==> config.mk <==
export PLATFORM = asap7
export DESIGN_NAME = pragmatic_8_scheduler
export DESIGN_NICKNAME = d
export VERILOG_FILES = /design/src/rtl/pragmatic_8_scheduler.sv
export SDC_FILE = /design/constraint.sdc
export NUM_CORES = 1
export LEC_CHECK = 0
export ABC_CLOCK_PERIOD_IN_PS = 1172
export BUFFER_PORTS_ARGS = -buffer_cell BUFx2_ASAP7_75t_R
export CAP_MARGIN = 30
export CORE_MARGIN = 0.75
export CORE_UTILIZATION = 30
export CORNER = BC
export CTS_BUF_LIST = BUFx4_ASAP7_75t_R BUFx8_ASAP7_75t_R
export CTS_CLUSTER_DIAMETER = 40
export CTS_CLUSTER_SIZE = 16
export DETAILED_ROUTE_END_ITERATION = 10
export PLACE_DENSITY = 0.56
export SLEW_MARGIN = 30
export SYNTH_ARGS = -nofsm -noshare
export SYNTH_HDL_FRONTEND = slang
export SYNTH_SLANG_ARGS = --single-unit
==> constraint.sdc <==
# times in ps, capacitances in fF
create_clock -name clk -period 1172 [get_ports clk]
set_input_delay 234.4 -clock clk [delete_from_list [all_inputs] [get_ports clk]]
set_output_delay 234.4 -clock clk [all_outputs]
set_load 1 [all_outputs]
==> src/rtl/pragmatic_8_scheduler.sv <==
// Essential-bit scheduler for the 8-lane Pragmatic MAC: serializes the nonzero magnitude bits of
// each weight into per-lane first-stage offsets under one shared second-stage base shift.
module pragmatic_8_scheduler #(
  parameter int VEC_LENGTH = 8,
  parameter int DATA_WIDTH = 8
) (
  input  logic                                  clk,
  input  logic                                  reset,
  input  logic                                  w_valid,
  output logic                                  w_ready,
  input  logic [VEC_LENGTH-1:0][DATA_WIDTH-1:0] w_data,
  input  logic [VEC_LENGTH-1:0][DATA_WIDTH-1:0] a_data,
  input  logic                                  w_load,
  input  logic                                  w_last,
  output logic [VEC_LENGTH-1:0][DATA_WIDTH-1:0] act_out,
  output logic [VEC_LENGTH-1:0][1:0]            shift_1st_sel,
  output logic [VEC_LENGTH-1:0]                 shift_1st_en,
  output logic [VEC_LENGTH-1:0]                 is_neg,
  output logic [2:0]                            shift_2nd_sel,
  output logic                                  shift_2nd_en,
  output logic                                  mac_en,
  output logic                                  mac_load_accum,
  output logic                                  busy,
  output logic                                  res_valid
);

  // Handshake: a vector (w_data, a_data, w_load, w_last) transfers on a cycle where w_valid and
  // w_ready are both high; upstream holds it stable until then and w_valid never depends on w_ready.
  typedef enum logic {IDLE, ISSUE} state_t;

  state_t state, next_state;

  logic [VEC_LENGTH-1:0][DATA_WIDTH-1:0] mask, mask_next;
  logic [VEC_LENGTH-1:0][2:0]            low;
  logic [VEC_LENGTH-1:0][3:0]            diff;
  logic [VEC_LENGTH-1:0][1:0]            lane_sel;
  logic [VEC_LENGTH-1:0]                 nz, lane_en;
  logic [2:0]                            base;
  logic                                  accept, issuing, last_issue;
  logic                                  load_q, last_q, first_q;
  logic                                  load_accum_q, drain_q, res_pipe_q, res_valid_q;

  always_comb begin : lane_scan
    base = 3'd7;
    for (int i = 0; i < VEC_LENGTH; i++) begin
      nz[i]  = |mask[i];
      low[i] = 3'd0;
      for (int b = DATA_WIDTH - 1; b >= 0; b--) begin
        if (mask[i][b]) low[i] = 3'(b);
      end
    end
    for (int i = 0; i < VEC_LENGTH; i++) begin
      if (nz[i] && (low[i] < base)) base = low[i];
    end
    if (nz == '0) base = 3'd0;
  end

  // A lane issues its lowest pending bit only if it fits the 4-position window above the base.
  always_comb begin : lane_issue
    mask_next = mask;
    for (int i = 0; i < VEC_LENGTH; i++) begin
      diff[i]     = {1'b0, low[i]} - {1'b0, base};
      lane_en[i]  = nz[i] && (diff[i] <= 4'd3);
      lane_sel[i] = lane_en[i] ? diff[i][1:0] : 2'd0;
      if (lane_en[i]) mask_next[i][low[i]] = 1'b0;
    end
  end

  assign issuing    = (state == ISSUE);
  assign last_issue = issuing && (mask_next == '0);
  assign accept     = w_valid && w_ready;

  always_ff @(posedge clk) begin : state_reg
    if (reset) state <= IDLE;
    else       state <= next_state;
  end

  always_comb begin : next_state_logic
    next_state = state;
    case (state)
      IDLE:    if (accept) next_state = ISSUE;
      ISSUE:   if (last_issue) next_state = accept ? ISSUE : IDLE;
      default: next_state = IDLE;
    endcase
  end

  always_comb begin : output_logic
    w_ready        = !reset && ((state == IDLE) || last_issue);
    busy           = issuing;
    shift_1st_en   = issuing ? lane_en : '0;
    shift_1st_sel  = issuing ? lane_sel : '0;
    shift_2nd_sel  = issuing ? base : 3'd0;
    shift_2nd_en   = issuing && (lane_en != '0);
    mac_en         = issuing || drain_q;
    mac_load_accum = load_accum_q;
    res_valid      = res_valid_q;
  end

  // The MAC holds each product in psum for one en cycle, hence the delayed load and the drain.
  always_ff @(posedge clk) begin : datapath
    if (reset) begin
      mask         <= '0;
      act_out      <= '0;
      is_neg       <= '0;
      load_q       <= 1'b0;
      last_q       <= 1'b0;
      first_q      <= 1'b0;
      load_accum_q <= 1'b0;
      drain_q      <= 1'b0;
      res_pipe_q   <= 1'b0;
      res_valid_q  <= 1'b0;
    end else begin
      if (accept) begin
        for (int i = 0; i < VEC_LENGTH; i++) begin
          mask[i]   <= w_data[i][DATA_WIDTH-1] ? (~w_data[i] + DATA_WIDTH'(1)) : w_data[i];
          is_neg[i] <= w_data[i][DATA_WIDTH-1];
        end
        act_out <= a_data;
        load_q  <= w_load;
        last_q  <= w_last;
      end else if (issuing) begin
        mask <= mask_next;
      end
      first_q      <= accept;
      load_accum_q <= first_q && load_q;
      drain_q      <= last_issue;
      res_pipe_q   <= last_issue && last_q;
      res_valid_q  <= res_pipe_q;
    end
  end

endmodule

==> asap7_excerpts/config.mk <==
# From asap7/config.mk (excerpt)
# The design's config.mk overrides what is set with ?=.
export DONT_USE_CELLS          = *x1p*_ASAP7* *xp*_ASAP7*
export DONT_USE_CELLS          += SDF* ICG*
export MIN_ROUTING_LAYER       ?= M2
export MIN_CLK_ROUTING_LAYER   ?= M4
export MAX_ROUTING_LAYER       ?= M7
==> asap7_excerpts/tech.lef <==
# From asap7/lef/asap7_tech_1x_201209.lef (excerpt)
LAYER M2
  TYPE ROUTING ;
  DIRECTION HORIZONTAL ;
  WIDTH 0.018 ;
  PITCH 0.045 0.036 ;
END M2
LAYER M3
  TYPE ROUTING ;
  DIRECTION VERTICAL ;
  PITCH 0.036 ;
  WIDTH 0.018 ;
END M3
LAYER M4
  TYPE ROUTING ;
  DIRECTION HORIZONTAL ;
  PITCH 0.048 ;
  WIDTH 0.024 ;
END M4
LAYER M5
  TYPE ROUTING ;
  DIRECTION VERTICAL ;
  PITCH 0.048 ;
  WIDTH 0.024 ;
END M5
LAYER M6
  TYPE ROUTING ;
  DIRECTION HORIZONTAL ;
  PITCH 0.064 ;
  WIDTH 0.032 ;
END M6
LAYER M7
  TYPE ROUTING ;
  DIRECTION VERTICAL ;
  PITCH 0.064 ;
  WIDTH 0.032 ;
  TYPE ROUTING ;
  DIRECTION VERTICAL ;
END M7
# From asap7/lef/asap7sc7p5t_28_R_1x_220121a.lef (excerpt)
SITE asap7sc7p5t
  CLASS CORE ;
  SIZE 0.054 BY 0.270 ;
END asap7sc7p5t
==> asap7_excerpts/setRC.tcl <==
# From asap7/setRC.tcl (excerpt)
# Resistance in kohm and capacitance in fF, per um of wire. Final timing uses extracted values instead.
set_layer_rc -layer M2 -resistance 4.62311E-02 -capacitance 1.84542E-01
set_layer_rc -layer M3 -resistance 3.63251E-02 -capacitance 1.53955E-01
set_layer_rc -layer M4 -resistance 2.03083E-02 -capacitance 1.89434E-01
set_layer_rc -layer M5 -resistance 1.93005E-02 -capacitance 1.71593E-01
set_layer_rc -layer M6 -resistance 1.18619E-02 -capacitance 1.76146E-01
set_layer_rc -layer M7 -resistance 1.25311E-02 -capacitance 1.47030E-01
set_wire_rc -signal -resistance 3.23151E-02 -capacitance 1.73323E-01
set_wire_rc -clock -resistance 5.13971E-02 -capacitance 1.44549E-01
==> asap7_excerpts/cells.lib <==
/* Parts of the Liberty data used for synthesis and timing (excerpt, values as in the source). It
   holds, for a selection of cell families, the type with the most instances after synthesis of the
   first run. It also covers part of the worst setup path after synthesis of the first run. Some of
   that path's arcs have their delay table, with only the index points near the path's slews and
   loads. All files have the units and conditions of the first. Everything else is left out. */
/* asap7/lib/NLDM/asap7sc7p5t_AO_RVT_FF_nldm_211120.lib.gz */
library (asap7sc7p5t_AO_RVT_FF_nldm_211120) {
  delay_model : table_lookup;
  capacitive_load_unit (1,ff);
  leakage_power_unit : "1pW";
  time_unit : "1ps";
  voltage_unit : "1V";
  nom_temperature : 0;
  nom_voltage : 0.77;
  operating_conditions (PVT_0P77V_0C) {
    process : 1;
    temperature : 0;
    voltage : 0.77;
  }
  cell (AO21x1_ASAP7_75t_R) {
    area : 0.08748;
    leakage_power () {
      value : 82.0151;
    }
    pin (Y) {
      direction : output;
      function : "(A1 * A2) + (B)";
      max_capacitance : 46.08;
    }
    pin (A1) {
      direction : input;
      capacitance : 0.620008;
    }
    pin (A2) {
      direction : input;
      capacitance : 0.634173;
    }
    pin (B) {
      direction : input;
      capacitance : 0.634463;
    }
  }
}
/* asap7/lib/NLDM/asap7sc7p5t_INVBUF_RVT_FF_nldm_220122.lib.gz */
library (asap7sc7p5t_INVBUF_RVT_FF_nldm_211120) {
  cell (INVx1_ASAP7_75t_R) {
    area : 0.04374;
    leakage_power () {
      value : 32.6162;
    }
    pin (Y) {
      direction : output;
      function : "!A";
      max_capacitance : 46.08;
    }
    pin (A) {
      direction : input;
      capacitance : 0.683716;
    }
  }
}
/* asap7/lib/NLDM/asap7sc7p5t_OA_RVT_FF_nldm_211120.lib.gz */
library (asap7sc7p5t_OA_RVT_FF_nldm_211120) {
  lu_table_template (delay_template_7x7_x1) {
    variable_1 : input_net_transition;
    variable_2 : total_output_net_capacitance;
  }
  cell (OA211x2_ASAP7_75t_R) {
    area : 0.11664;
    pin (Y) {
      direction : output;
      function : "(A1 * B * C) + (A2 * B * C)";
      max_capacitance : 92.16;
      timing () {
        related_pin : "A2";
        timing_sense : positive_unate;
        timing_type : combinational;
        cell_fall (delay_template_7x7_x1) {
          index_1 ("5, 10");
          index_2 ("1.44, 2.88");
          values ( \
            "22.2619, 25.0591", \
            "23.5575, 26.3436" \
          );
        }
      }
    }
    pin (A1) {
      direction : input;
      capacitance : 0.541166;
    }
    pin (A2) {
      direction : input;
      capacitance : 0.570419;
    }
    pin (B) {
      direction : input;
      capacitance : 0.437017;
    }
    pin (C) {
      direction : input;
      capacitance : 0.447261;
    }
  }
  cell (OA21x2_ASAP7_75t_R) {
    area : 0.10206;
    leakage_power () {
      value : 118.393;
    }
    pin (Y) {
      direction : output;
      function : "(A1 * B) + (A2 * B)";
      max_capacitance : 92.16;
    }
    pin (A1) {
      direction : input;
      capacitance : 0.618357;
    }
    pin (A2) {
      direction : input;
      capacitance : 0.64849;
    }
    pin (B) {
      direction : input;
      capacitance : 0.636321;
    }
  }
}
/* asap7/lib/NLDM/asap7sc7p5t_SIMPLE_RVT_FF_nldm_211120.lib.gz */
library (asap7sc7p5t_SIMPLE_RVT_FF_nldm_250407) {
  lu_table_template (delay_template_7x7) {
    variable_1 : input_net_transition;
    variable_2 : total_output_net_capacitance;
  }
  cell (AND5x1_ASAP7_75t_R) {
    area : 0.11664;
    pin (Y) {
      direction : output;
      function : "(A * B * C * D * E)";
      max_capacitance : 368.64;
      timing () {
        related_pin : "B";
        timing_sense : positive_unate;
        timing_type : combinational;
        cell_rise (delay_template_7x7) {
          index_1 ("10, 20, 40");
          index_2 ("5.76, 11.52");
          values ( \
            "41.4794, 57.4004", \
            "43.4719, 59.4063", \
            "47.1312, 63.1326" \
          );
        }
      }
    }
    pin (A) {
      direction : input;
      capacitance : 0.565781;
    }
    pin (B) {
      direction : input;
      capacitance : 0.521039;
    }
    pin (C) {
      direction : input;
      capacitance : 0.519626;
    }
    pin (D) {
      direction : input;
      capacitance : 0.519304;
    }
    pin (E) {
      direction : input;
      capacitance : 0.560405;
    }
  }
  cell (NAND2x1_ASAP7_75t_R) {
    area : 0.08748;
    cell_leakage_power : 73.0228;
    leakage_power () {
      value : 73.0228;
    }
    pin (Y) {
      direction : output;
      function : "(!A) + (!B)";
      max_capacitance : 46.08;
    }
    pin (A) {
      direction : input;
      capacitance : 1.07898;
    }
    pin (B) {
      direction : input;
      capacitance : 1.08055;
    }
  }
  cell (NOR2x1_ASAP7_75t_R) {
    area : 0.08748;
    pin (Y) {
      direction : output;
      function : "(!A * !B)";
      max_capacitance : 46.08;
      timing () {
        related_pin : "B";
        timing_sense : negative_unate;
        timing_type : combinational;
        cell_fall (delay_template_7x7) {
          index_1 ("20, 40");
          index_2 ("0.72, 1.44, 2.88");
          values ( \
            "8.81029, 11.4265, 15.6103", \
            "11.1162, 14.5169, 20.0074" \
          );
        }
      }
    }
    pin (A) {
      direction : input;
      capacitance : 1.08944;
    }
    pin (B) {
      direction : input;
      capacitance : 1.10419;
    }
  }
  cell (OR4x1_ASAP7_75t_R) {
    area : 0.10206;
    pin (Y) {
      direction : output;
      function : "(A) + (B) + (C) + (D)";
      max_capacitance : 46.08;
      timing () {
        related_pin : "D";
        timing_sense : positive_unate;
        timing_type : combinational;
        cell_fall (delay_template_7x7) {
          index_1 ("5, 10, 20");
          index_2 ("0.72, 1.44");
          values ( \
            "25.4774, 28.3551", \
            "26.2724, 29.148", \
            "27.7786, 30.6621" \
          );
        }
      }
    }
    pin (A) {
      direction : input;
      capacitance : 0.65693;
    }
    pin (B) {
      direction : input;
      capacitance : 0.613645;
    }
    pin (C) {
      direction : input;
      capacitance : 0.612334;
    }
    pin (D) {
      direction : input;
      capacitance : 0.630443;
    }
  }
}
/* asap7/lib/NLDM/asap7sc7p5t_SEQ_RVT_FF_nldm_220123.lib */
library (asap7sc7p5t_SEQ_RVT_FF_nldm_220123) {
  cell (DFFHQNx1_ASAP7_75t_R) {
    area : 0.2916;
    leakage_power () {
      value : 150.698;
    }
    pin (QN) {
      direction : output;
      function : "IQN";
      max_capacitance : 46.08;
    }
    pin (CLK) {
      direction : input;
      capacitance : 0.52201;
    }
    pin (D) {
      direction : input;
      capacitance : 0.62135;
    }
    ff (IQN,IQNN) {
      clocked_on : "CLK";
      next_state : "!D";
    }
  }
}
# Cells and area after synthesis of the first run, for the excerpt's cell types
# cell count area_um2
set synth_cells_by_type {}
lappend synth_cells_by_type {AO21x1 175 15.309}
lappend synth_cells_by_type {INVx1 160 6.998}
lappend synth_cells_by_type {DFFHQNx1 144 41.990}
lappend synth_cells_by_type {OA21x2 126 12.860}
lappend synth_cells_by_type {NAND2x1 79 6.911}
lappend synth_cells_by_type {OA211x2 26 3.033}
lappend synth_cells_by_type {NOR2x1 26 2.274}
lappend synth_cells_by_type {OR4x1 20 2.041}
lappend synth_cells_by_type {AND5x1 7 0.816}
lappend synth_cells_by_type {{types not in the excerpt (32)} 487 53.436}
lappend synth_cells_by_type {total 1250 145.669}

# Worst setup path after synthesis of the first run, arc by arc
# OpenSTA, ideal clock, no wires.
dict set report synth_launch {
  path_kind {reg-to-output}
  launch_clk_at_ps 0.0
}
# cell arc edges in_slew_ps fanout load_fF cell_delay_ps
set synth_arcs {}
lappend synth_arcs {DFFHQNx1 {CLK -> QN} {rise -> fall} 0.0 6 4.74 45.8}
lappend synth_arcs {AND4x1 {B -> Y} {fall -> fall} 33.4 1 0.58 17.5}
lappend synth_arcs {BUFx2 {A -> Y} {fall -> fall} 6.3 6 5.72 19.8}
lappend synth_arcs {OA31x2 {A3 -> Y} {fall -> fall} 17.2 2 1.58 20.1}
lappend synth_arcs {OR5x1 {C -> Y} {fall -> fall} 10.3 1 0.47 29.6}
lappend synth_arcs {AO22x1 {B2 -> Y} {fall -> fall} 9.9 1 0.44 17.6}
lappend synth_arcs {OA211x2 {C -> Y} {fall -> fall} 6.9 2 2.36 29.6}
lappend synth_arcs {OA31x2 {A1 -> Y} {fall -> fall} 13.6 2 1.14 18.2}
lappend synth_arcs {OA211x2 {A2 -> Y} {fall -> fall} 8.9 1 0.63 21.7}
lappend synth_arcs {OR4x1 {D -> Y} {fall -> fall} 9.2 2 1.22 28.2}
lappend synth_arcs {AO21x2 {A1 -> Y} {fall -> fall} 12.6 7 4.99 25.2}
lappend synth_arcs {AO21x2 {A1 -> Y} {fall -> fall} 16.7 5 3.54 24.4}
lappend synth_arcs {{(+8 left out)} - - - - - -}
lappend synth_arcs {NAND2x1 {A -> Y} {fall -> rise} 11.8 5 9.64 33.9}
lappend synth_arcs {INVx1 {A -> Y} {rise -> fall} 62.4 4 8.97 40.7}
lappend synth_arcs {FAx1 {B -> CON} {fall -> rise} 54.8 3 2.42 38.2}
lappend synth_arcs {XNOR2x2 {A -> Y} {rise -> rise} 50.6 2 1.16 27.5}
lappend synth_arcs {AND3x1 {C -> Y} {rise -> rise} 8.9 3 1.85 21.5}
lappend synth_arcs {AO21x1 {B -> Y} {rise -> rise} 15.8 1 0.61 12.7}
lappend synth_arcs {AND4x1 {C -> Y} {rise -> rise} 7.8 1 0.56 21.0}
lappend synth_arcs {AND5x1 {E -> Y} {rise -> rise} 9.4 1 0.52 29.4}
lappend synth_arcs {AND5x1 {B -> Y} {rise -> rise} 11.2 1 0.61 27.5}
lappend synth_arcs {AND4x1 {C -> Y} {rise -> rise} 11.7 4 3.32 31.2}
lappend synth_arcs {NOR2x1 {B -> Y} {rise -> fall} 25.5 2 1.75 13.3}
lappend synth_arcs {NOR2x1 {B -> Y} {fall -> rise} 19.1 1 1.00 10.0}
dict set report synth_path_end {
  arrival_ps 780.3
  required_ps 937.6
  path_slack_ps 157.3
}

==> results of run 1 <==
-- kinds of logic (layout without fill, tap and decap cells) --
family | count (synthesis) | count (layout) | share of synthesized area [%]
buf+inv | 236 | 434 | 9.018
fa+ha+maj | 12 | 12 | 1.481
xor+xnor | 58 | 58 | 6.386
flops | 144 | 144 | 28.83
simple gates | 375 | 375 | 23.81
compound gates | 425 | 425 | 30.48
-- stage by stage --
step / util, % / hold slack (ps) / cells / worst slack [ps] / total power [mW]
2_1_floorplan: - / 32.78 / 1250 / 157.3 / 0.5577
3_3_place_gp: 33.74 / 37.63 / 1579 / 89.57 / 0.6258
3_5_place_dp: 33.74 / 37.59 / 1579 / 81.98 / 0.6260
4_1_cts: 34.65 / 36.00 / 1610 / 24.54 / 0.7836
5_1_grt: 34.65 / 35.70 / 1610 / 9.075 / 0.8092
6_report: 34.65 / 34.86 / 1610 / 38.70 / 0.7811
-- cells in the mapped netlist (4+ instances only) --
cell type	n	area (um^2)
AO21x1	175	15.31
INVx1	160	6.998
DFFHQNx1	144	41.99
OA21x2	126	12.86
NAND2x1	79	6.911
AND2x2	71	6.211
BUFx2	61	4.447
AND3x1	52	4.549
XNOR2x2	48	7.698
OR3x1	44	3.849
AND4x1	41	4.184
OAI21x1	40	4.666
NOR2x1	26	2.274
OA211x2	26	3.033
OR2x2	21	1.837
OR4x1	20	2.041
AOI21x1	17	1.983
AO32x1	10	1.166
XOR2x2	10	1.604
FAx1	8	1.633
OR5x1	8	0.9331
AND5x1	7	0.8165
BUFx3	7	0.6124
BUFx6f	7	1.021
OA22x2	7	1.021
OA31x2	6	1.312
AO22x1	5	0.6561
MAJx2	4	0.5249
-- routing by layer --
layer | wire length [um] | GRT usage (%) | up-vias | part of all wire (%)
M1 | - | - | 4660 | -
M2 | 1602 | 19.32 | 6360 | 39
M3 | 1779 | 15.89 | 755 | 44
M4 | 520 | 5.331 | 143 | 13
M5 | 174 | 3.062 | 0 | 4.3
M6 | 0 | 0 | 0 | 0
M7 | 0 | 0 | - | 0
-- where the power goes --
| group | internal [mW] | switching [mW] | total [mW] | leakage, nW |
|---|---|---|---|---|
| clock | 0.0833 | 0.0757 | 0.159 | 3.64 |
| combinational | 0.190 | 0.214 | 0.404 | 80.6 |
| sequential | 0.206 | 0.0114 | 0.218 | 23.2 |
| total | 0.480 | 0.301 | 0.781 | 107 |
-- how the worst min path moves through the flow --
stage	from	end	slack (ps)
after floorplan	res_pipe_q	res_valid	33
after global placement	first_q	mac_load_accum	38
after detailed placement	first_q	mac_load_accum	38
after CTS	res_pipe_q	res_valid	36
after global routing	res_pipe_q	res_valid	36
final	res_pipe_q	res_valid	35
-- critical path, delay by kind of cell (launching register included) --
kind	cells	cell delay (ps)
xor+xnor	1	29
simple gates	13	330
buf+inv	2	50
fa+ha+maj	1	40
flops	1	54
compound gates	14	336
-- area by class of cell --
type	instances	area (um^2)	area share (%)
timing repair buffer	242	17.83	10.71
tap	162	4.724	2.836
multi-input combinational	870	90.54	54.36
clock buffer	22	3.630	2.180
clock inverter	9	0.7290	0.4377
inverter	161	7.100	4.263
sequential	144	41.99	25.21
-- cell usage in the layout, fill, tap and decap left out, drive strengths merged, types with 44 or more instances in the layout --
| master | n |
|---|---|
| OA21 | 126 |
| AND2 | 72 |
| INV | 170 |
| NAND2 | 79 |
| AO21 | 177 |
| AND3 | 52 |
| OR3 | 44 |
| DFFHQN | 144 |
| XNOR2 | 48 |
| BUF | 264 |
-- timing repair --
| item | CTS | global route |
|---|---|---|
| gates resized for setup | 0 | 1 |
| setup endpoints to repair | 0 | 1 |
| hold endpoints to repair | 0 | 0 |
-- registers in the layout (all words and copies together), names as in the netlist --
register and flops:
act_out 64, busy 1, drain_q 1, first_q 1, is_neg 8, last_q 1
load_q 1, mac_load_accum 1, mask 64, res_pipe_q 1, res_valid 1
==> key figures, run 1 <==
Critical path
  – Slowest CP cell: DFFHQNx1
  – CP arrival: 899 ps
  – Critical path class: flop to primary output
  – Reg2reg path depth: 33
  – Worst Setup SP: mask[9]
  – Origin of the critical flop-to-flop path: mask[9]
  – Reg2Reg Capture Point: act_out[46]
  – CP max FO: 8
  – Required time of the critical path: 938 ps
  – Setup crit end kind: primary output
  – R2R Setup Slk: 196 ps
  – Startpoint types: flop
  – Critical Path End: w_ready
  – Slowest stage delay, CP: 54 ps

Synthesis
  – Yosys warns: 1
  – Mapped Nets: roughly 1,400
  – Yosys reg bits: 144
  – Netlist Area Pre-Place: between 100 and 150 um^2
  – Mean post-synth cell area: 0.1165 um^2
  – Synth unique cells: 41
  – Synth Instances: 1,250
  – Main synth FF type: DFFHQNx1
  – Synth async-reset ratio: 0%
  – Sequential area share after synthesis: 28.83%

Timing
  – RSZ-0062 raised after global routing: no
  – Max transition margin: 45.62%
  – Worst Skew: 5.104 ps
  – FMAX: about 880 MHz
  – Fin. max-slew vios: 0
  – Final setup fails: 0
  – Fin. Hold Viols: 0
  – Worst Tran Pin Value: 174.0 ps
  – Tmin final: 1133 ps
  – Final period utilization: 96.70%
  – Setup TNS Final: 0 ps

Route
  – Vias per std cell: about 7.4
  – Drt initial violations: 323
  – Final wirelength: 4075 um
  – Antenna-violating nets left: 0
  – DR pass1 iterations: 4
  – Avg WL per Cell: 2.531 um
  – DRC: 0
  – Total number of vias: 11,918

Die
  – FP Rows: 81
  – Die Height: 23.54 um
  – Starting Density: ~30%
  – Die width: between 20 and 25 um
  – Num ports: about 240
  – Die area: 553.9 um^2
  – Core area: 480.7 um^2

Clock network
  – Hold buffers post-CTS: 0
  – Root Buffer: BUFx8
  – Maximum root-to-sink buffer count: 2
  – Total setup buffers inserted after CTS: 0
  – Max H-tree Level: 4
  – Clock sinks: 144
  – Clock transition at the registers of the reported paths: approximately 13 ps
  – Num CTS Buffers: 17
  – CTS tree: built
  – Worst-Skew Late Latency: 52 ps

Power
  – Power Density: 4690 mW/mm^2
  – Leak: 107.5 nW
  – Max VDD drop: 1660 uV

GRT
  – Vias in the first global route: ~11,000
  – Total grt overflow: 0
  – First-pass GRT wire length: 6066 um
  – GRT Overall Usage: 8.811%
  – Largest net degree at the start of global routing: 117

Hold path
  – Hold Path Cell Cnt: 1
  – Worst hold path type: flop to flop

Finish
  – Final instance area: 166.5 um^2
  – Filler Cells Inserted: 2,401
  – Nets@finish: about 1,600
  – Share of cells above drive strength 1: around two fifths
  – Area growth, synth to finish: 14.33%
  – N_diodes: 0

Placement
  – IO Port Bufs: 237
  – GPL Wtd Cong: ~0.57
  – Final HPWL DP: 3099 um
  – Cell area after placement: 162.2 um^2

Status
  – Outcome: completed

Run
  – Maxcap violations: 0
(Power assumes the default switching activity.)
==> run 2, diff against run 1 <==
CELL_PAD_IN_SITES_DETAIL_PLACEMENT = 2   (was default)
CELL_PAD_IN_SITES_GLOBAL_PLACEMENT = 2   (was default)
GPL_TIMING_DRIVEN = 0   (was default)
PLACE_DENSITY = 0.78   (was 0.56)
==> key figures, run 2 (same netlist as run 1, synthesis figures left out) <==
Finish
  – Most common cell after layout, fill and taps aside: BUFx2
  – Largest regs: act_out x64, mask x64, is_neg x8
  – Final instance area: 172.0 um^2 (+3.3%)
  – Nets@finish: 1,640 (+4.0%)
  – Area growth, synth to finish: 18.06%
  – Util after Layout: 35.78% (+1.1 points)
  – N_diodes: 0 (unchanged)
  – Commonest cells after routing, fill and taps aside: BUFx2 (291), AO21x1 (175), INVx1 (159)
  – Share of cells above drive strength 1: 44.21% (+2.4 points)

Timing
  – Fin. max-slew vios: 0 (unchanged)
  – Tmin final: 1140 ps (+6.241 ps)
  – Worst Tran Pin Value: 74.65 ps (-99.38 ps)
  – Final period utilization: 97.23% (+0.53 points)
  – Worst Skew: 3.222 ps (-1.881 ps)
  – Max transition margin: 76.67% (+31 points)
  – Fin. Hold Viols: 0 (unchanged)
  – RSZ-0062 raised after global routing: no
  – Setup TNS Final: 0 ps (unchanged)
  – Setup WS post-layout: 32.46 ps (-6.241 ps)
  – FMAX: 877.5 MHz (-0.55%)
  – Final hold slack: 31.45 ps (-3.410 ps)
  – Final setup fails: 0 (unchanged)

Die
  – Starting Density: 30.31% (unchanged)
  – FP Rows: 81 (unchanged)
  – Die area: 553.9 um^2 (unchanged)
  – Core area: 480.7 um^2 (unchanged)
  – Die Height: 23.54 um (unchanged)
  – Die width: 23.54 um (unchanged)
  – Num ports: 238 (unchanged)

Critical path
  – Setup crit end kind: primary output
  – Buffers and inverters on the worst path: 3 (+1)
  – Top Family by Delay on Critical Path: simple AND/OR/NAND/NOR gates
  – Slowest CP cell: AND4x1
  – CP arrival: 905 ps (+6 ps)
  – Worst Setup SP: mask[1]
  – CP max FO: 7 (-1)
  – Slowest stage delay, CP: 40 ps (-15 ps)
  – Required time of the critical path: 938 ps (about the same)
  – Critical path class: flop to primary output
  – Origin of the critical flop-to-flop path: mask[1]
  – Startpoint types: flop

Placement
  – Final HPWL DP: 3917 um (+26%)
  – IO Port Bufs: 230 (-3.0%)
  – GPL Wtd Cong: 0.6220 (+8.3%)
  – Worst slack at placement: 52.71 ps (-29.26 ps)
  – Cell area after placement: 167.2 um^2 (+3.1%)

Route
  – Final wirelength: 4835 um (+19%)
  – Antenna-violating nets left: 0 (unchanged)
  – Drt initial violations: 196 (-39%)
  – DR pass1 iterations: 4 (unchanged)
  – Avg WL per Cell: 2.890 um (+14%)
  – DRC: 0 (unchanged)
  – Total number of vias: 12,510 (+5.0%)
  – Vias per std cell: 7.478 (+1.0%)

GRT
  – GRT Overall Usage: 10.35% (+1.5 points)
  – Vias in the first global route: 12,474 (+12%)
  – First-pass GRT wire length: 7075 um (+17%)
  – Largest net degree at the start of global routing: 17 (-85%)
  – Total grt overflow: 0 (unchanged)

Run
  – Maxcap violations: 0 (unchanged)

Clock network
  – Root Buffer: BUFx8
  – Clock sinks: 144 (unchanged)
  – CTS tree: built
  – Max H-tree Level: 4 (unchanged)
  – Hold buffers post-CTS: 0 (unchanged)
  – Num CTS Buffers: 17 (unchanged)
  – Maximum root-to-sink buffer count: 2 (unchanged)
  – Clock transition at the registers of the reported paths: 14 ps (+2 ps)
  – Worst-Skew Late Latency: 49 ps (-3 ps)

Hold path
  – HP Start: res_pipe_q
  – Worst hold path type: flop to flop

Power
  – Max VDD drop: 2247 uV (+35%)
  – Power Density: 4615 mW/mm^2 (-1.6%)
  – Leak: 111.7 nW (+3.9%)

Status
  – Outcome: completed
-- run 2: cell types whose count changed in the layout (fill, tap and decap cells not counted), moves of 2 or more --
cell and delta:
BUFx2 +54, BUFx3 +4, BUFx8 -2, BUFx6f +5, BUFx4 -3, INVx6 +3
-- run 2: per-stage QoR --
step                      std cells  total power, mW
after floorplan                1250           0.5577
after global placement         1642           0.6373
after detailed placement       1642           0.6408
after CTS                      1673           0.7970
after global routing           1673           0.8221
final                          1673           0.7937
-- run 2: worst paths after layout --
kind / end / slack [ps] / cells past startpoint
worst max-delay path: w_ready / 32 / 32
worst min-delay path: res_valid / 31 / 1
worst max register to register: act_out[23] / 227 / 33
worst min register to register: res_valid / 31 / 1
-- run 2: where the power goes --
part	switching [mW]	leakage, nW	internal (mW)
registers	0.0109	23.2	0.206
logic	0.221	84.8	0.197
clock network	0.0839	3.63	0.0740
total	0.316	112	0.478
-- run 2: layer usage --
layer / track usage, % / up-vias / wire [um]
M1: - / 4786 / -
M2: 21.99 / 6910 / 1838
M3: 21.66 / 666 / 2336
M4: 4.188 / 146 / 507
M5: 2.438 / 2 / 150
M6: 0.05557 / 0 / 2
M7: 0 / - / 0
-- run 2: repair_timing --
action | CTS | global route
setup buffers | 0 | 0
pin swaps | 0 | 0
gates resized for setup | 1 | 1
gates cloned | 0 | 0
setup endpoints to repair | 1 | 1
-- run 2: final cells by class --
cell class / instances / area (um^2)
fillers: 2982 / 308.7
multi-input cells: 870 / 90.60
flip-flops and latches: 144 / 41.99
repair buffers: 230 / 16.77
inverters: 161 / 7.071
plain buffers: 75 / 6.080
well taps: 162 / 4.724
clock buffers: 17 / 2.974
clock inverters: 14 / 1.764
==> run 3, diff against run 2 <==
PLACE_DENSITY = 0.77   (was 0.78)
==> key figures, run 3 (same netlist as run 1, synthesis figures left out) <==
Placement
  – GPL Wtd Cong: 0.6143 (-1.2%)
  – Cell area after placement: 167.2 um^2 (unchanged)
  – Final HPWL DP: 3946 um (+0.74%)
  – IO Port Bufs: 230 (unchanged)

Route
  – WL M4: 501 um (-1.2%)
  – Drt initial violations: 277 (+41%)
  – Final wirelength: 4837 um (about the same)
  – M3 Wirelength: 2344 um (+0.34%)
  – DRC: 0 (unchanged)
  – Total number of vias: 12,534 (+0.19%)
  – Avg WL per Cell: 2.891 um (about the same)
  – Antenna-violating nets left: 0 (unchanged)
  – Wire length on M2: 1868 um (+1.6%)
  – Top sig layer: M6
  – DR pass1 iterations: 4 (unchanged)
  – Vias per std cell: 7.492 (+0.19%)

Die
  – Die Height: 23.54 um (unchanged)
  – Num ports: 238 (unchanged)
  – Die width: 23.54 um (unchanged)
  – Die area: 553.9 um^2 (unchanged)
  – FP Rows: 81 (unchanged)
  – Starting Density: 30.31% (unchanged)
  – Core area: 480.7 um^2 (unchanged)

Power
  – Max VDD drop: 1654 uV (-26%)
  – Power Density: 4613 mW/mm^2 (about the same)
  – Leak: 111.6 nW (about the same)

Critical path
  – CP max FO: 7 (unchanged)
  – Required time of the critical path: 938 ps (about the same)
  – Setup crit end kind: primary output
  – Critical path class: flop to primary output
  – CP arrival: 902 ps (-3 ps)
  – Startpoint types: flop
  – Slowest CP cell: AND4x1
  – Slowest stage delay, CP: 38 ps (about the same)

Timing
  – Fin. max-slew vios: 0 (unchanged)
  – Fin. Hold Viols: 0 (unchanged)
  – Final setup fails: 0 (unchanged)
  – Max transition margin: 77.85% (+1.2 points)
  – Tmin final: 1136 ps (-3.094 ps)
  – Worst Skew: 3.671 ps (+0.4486 ps)
  – FMAX: 879.9 MHz (+0.27%)
  – Worst Tran Pin Value: 70.89 ps (-3.759 ps)
  – Setup TNS Final: 0 ps (unchanged)
  – RSZ-0062 raised after global routing: no
  – Final period utilization: 96.97% (-0.26 points)

Run
  – Maxcap violations: 0 (unchanged)

GRT
  – Total grt overflow: 0 (unchanged)
  – GRT Overall Usage: 10.30% (-0.044 points)
  – Largest net degree at the start of global routing: 17 (unchanged)
  – Vias in the first global route: 12,147 (-2.6%)
  – First-pass GRT wire length: 7034 um (-0.58%)

Status
  – Outcome: completed

Finish
  – Share of cells above drive strength 1: 44.21% (unchanged)
  – Most common cell after layout, fill and taps aside: BUFx2
  – Commonest cells after routing, fill and taps aside: BUFx2 (291), AO21x1 (175), INVx1 (159)
  – N_diodes: 0 (unchanged)
  – Filler Cells Inserted: 2,993 (+0.37%)
  – Area growth, synth to finish: 17.72%
  – Largest regs: act_out x64, mask x64, is_neg x8
  – Final instance area: 171.5 um^2 (-0.29%)
  – Nets@finish: 1,640 (unchanged)

Clock network
  – CTS tree: built
  – Max H-tree Level: 4 (unchanged)
  – Clock transition at the registers of the reported paths: 15 ps (about the same)
  – Root Buffer: BUFx8
  – Maximum root-to-sink buffer count: 2 (unchanged)
  – Total setup buffers inserted after CTS: 0 (unchanged)
  – Worst-Skew Late Latency: 49 ps (about the same)
  – Num CTS Buffers: 17 (unchanged)
  – Hold buffers post-CTS: 0 (unchanged)
  – Clock sinks: 144 (unchanged)

Hold path
  – Worst hold path type: flop to flop
run 3: cell count changes in the layout (fill, tap and decap cells not counted):
cell,change
INVx4,+4
INVx5,-3
BUFx8,+1
CKINVDCx5p33,-1
CKINVDCx6p67,-1
INVx3,+1
INVx6,-1
run 3: critical path: cells and delay by family, from the launching register on:
family	cells	cell delay, ps
buffers and inverters	3	64
and+or+nand+nor	14	349
DFF	1	34
AOI/OAI and AO/OA	13	322
adders and majority gates	1	38
xor gates and xnor gates	1	29
run 3: timing repair:
action | in CTS | in global routing
endpoints found under the setup margin | 1 | 1
pin swaps | 0 | 0
resized for setup | 1 | 1
run 3: through the flow:
step           std cells  util [%]  worst slack, ps  power [mW]  hold slack, ps
2_1_floorplan       1250         -            157.3      0.5577           32.78
3_3_place_gp        1642     34.78            55.62      0.6375           33.39
3_5_place_dp        1642     34.78            52.37      0.6413           33.48
4_1_cts             1673     35.66            17.54      0.7942           33.85
5_1_grt             1673     35.68            14.16      0.8177           35.70
6_report            1673     35.68            35.55      0.7910           34.22
run 3: path summary, 6_finish.rpt:
| path | from | endpoint | slack [ps] | depth (start not counted) |
|---|---|---|---|---|
| worst max-delay path | mask[1] | w_ready | 36 | 32 |
| worst min-delay path | res_pipe_q | res_valid | 34 | 1 |
| worst max register to register | mask[1] | act_out[23] | 231 | 33 |
| worst min register to register | res_pipe_q | res_valid | 34 | 1 |
run 3: final cells by class:
cell class | instances | area (um^2) | share of cell area (%)
multi-input cells | 870 | 90.60 | 52.84
flip-flops and latches | 144 | 41.99 | 24.49
well taps | 162 | 4.724 | 2.755
repair buffers | 230 | 16.77 | 9.778
plain buffers | 75 | 6.080 | 3.546
clock inverters | 13 | 1.094 | 0.6377
clock buffers | 18 | 3.149 | 1.837
inverters | 161 | 7.071 | 4.124
run 3: routing by layer:
layer	vias to the layer above	track usage, %
M1	4786	-
M2	6960	21.94
M3	652	21.40
M4	130	4.717
M5	6	2.003
M6	0	0.1000
M7	-	0
run 3: where the power goes:
group | total [mW] | leakage [nW] | switching, mW | internal, mW
registers | 0.217 | 23.2 | 0.0109 | 0.206
clock network | 0.155 | 3.54 | 0.0797 | 0.0756
logic | 0.419 | 84.8 | 0.221 | 0.197
total | 0.791 | 112 | 0.312 | 0.479
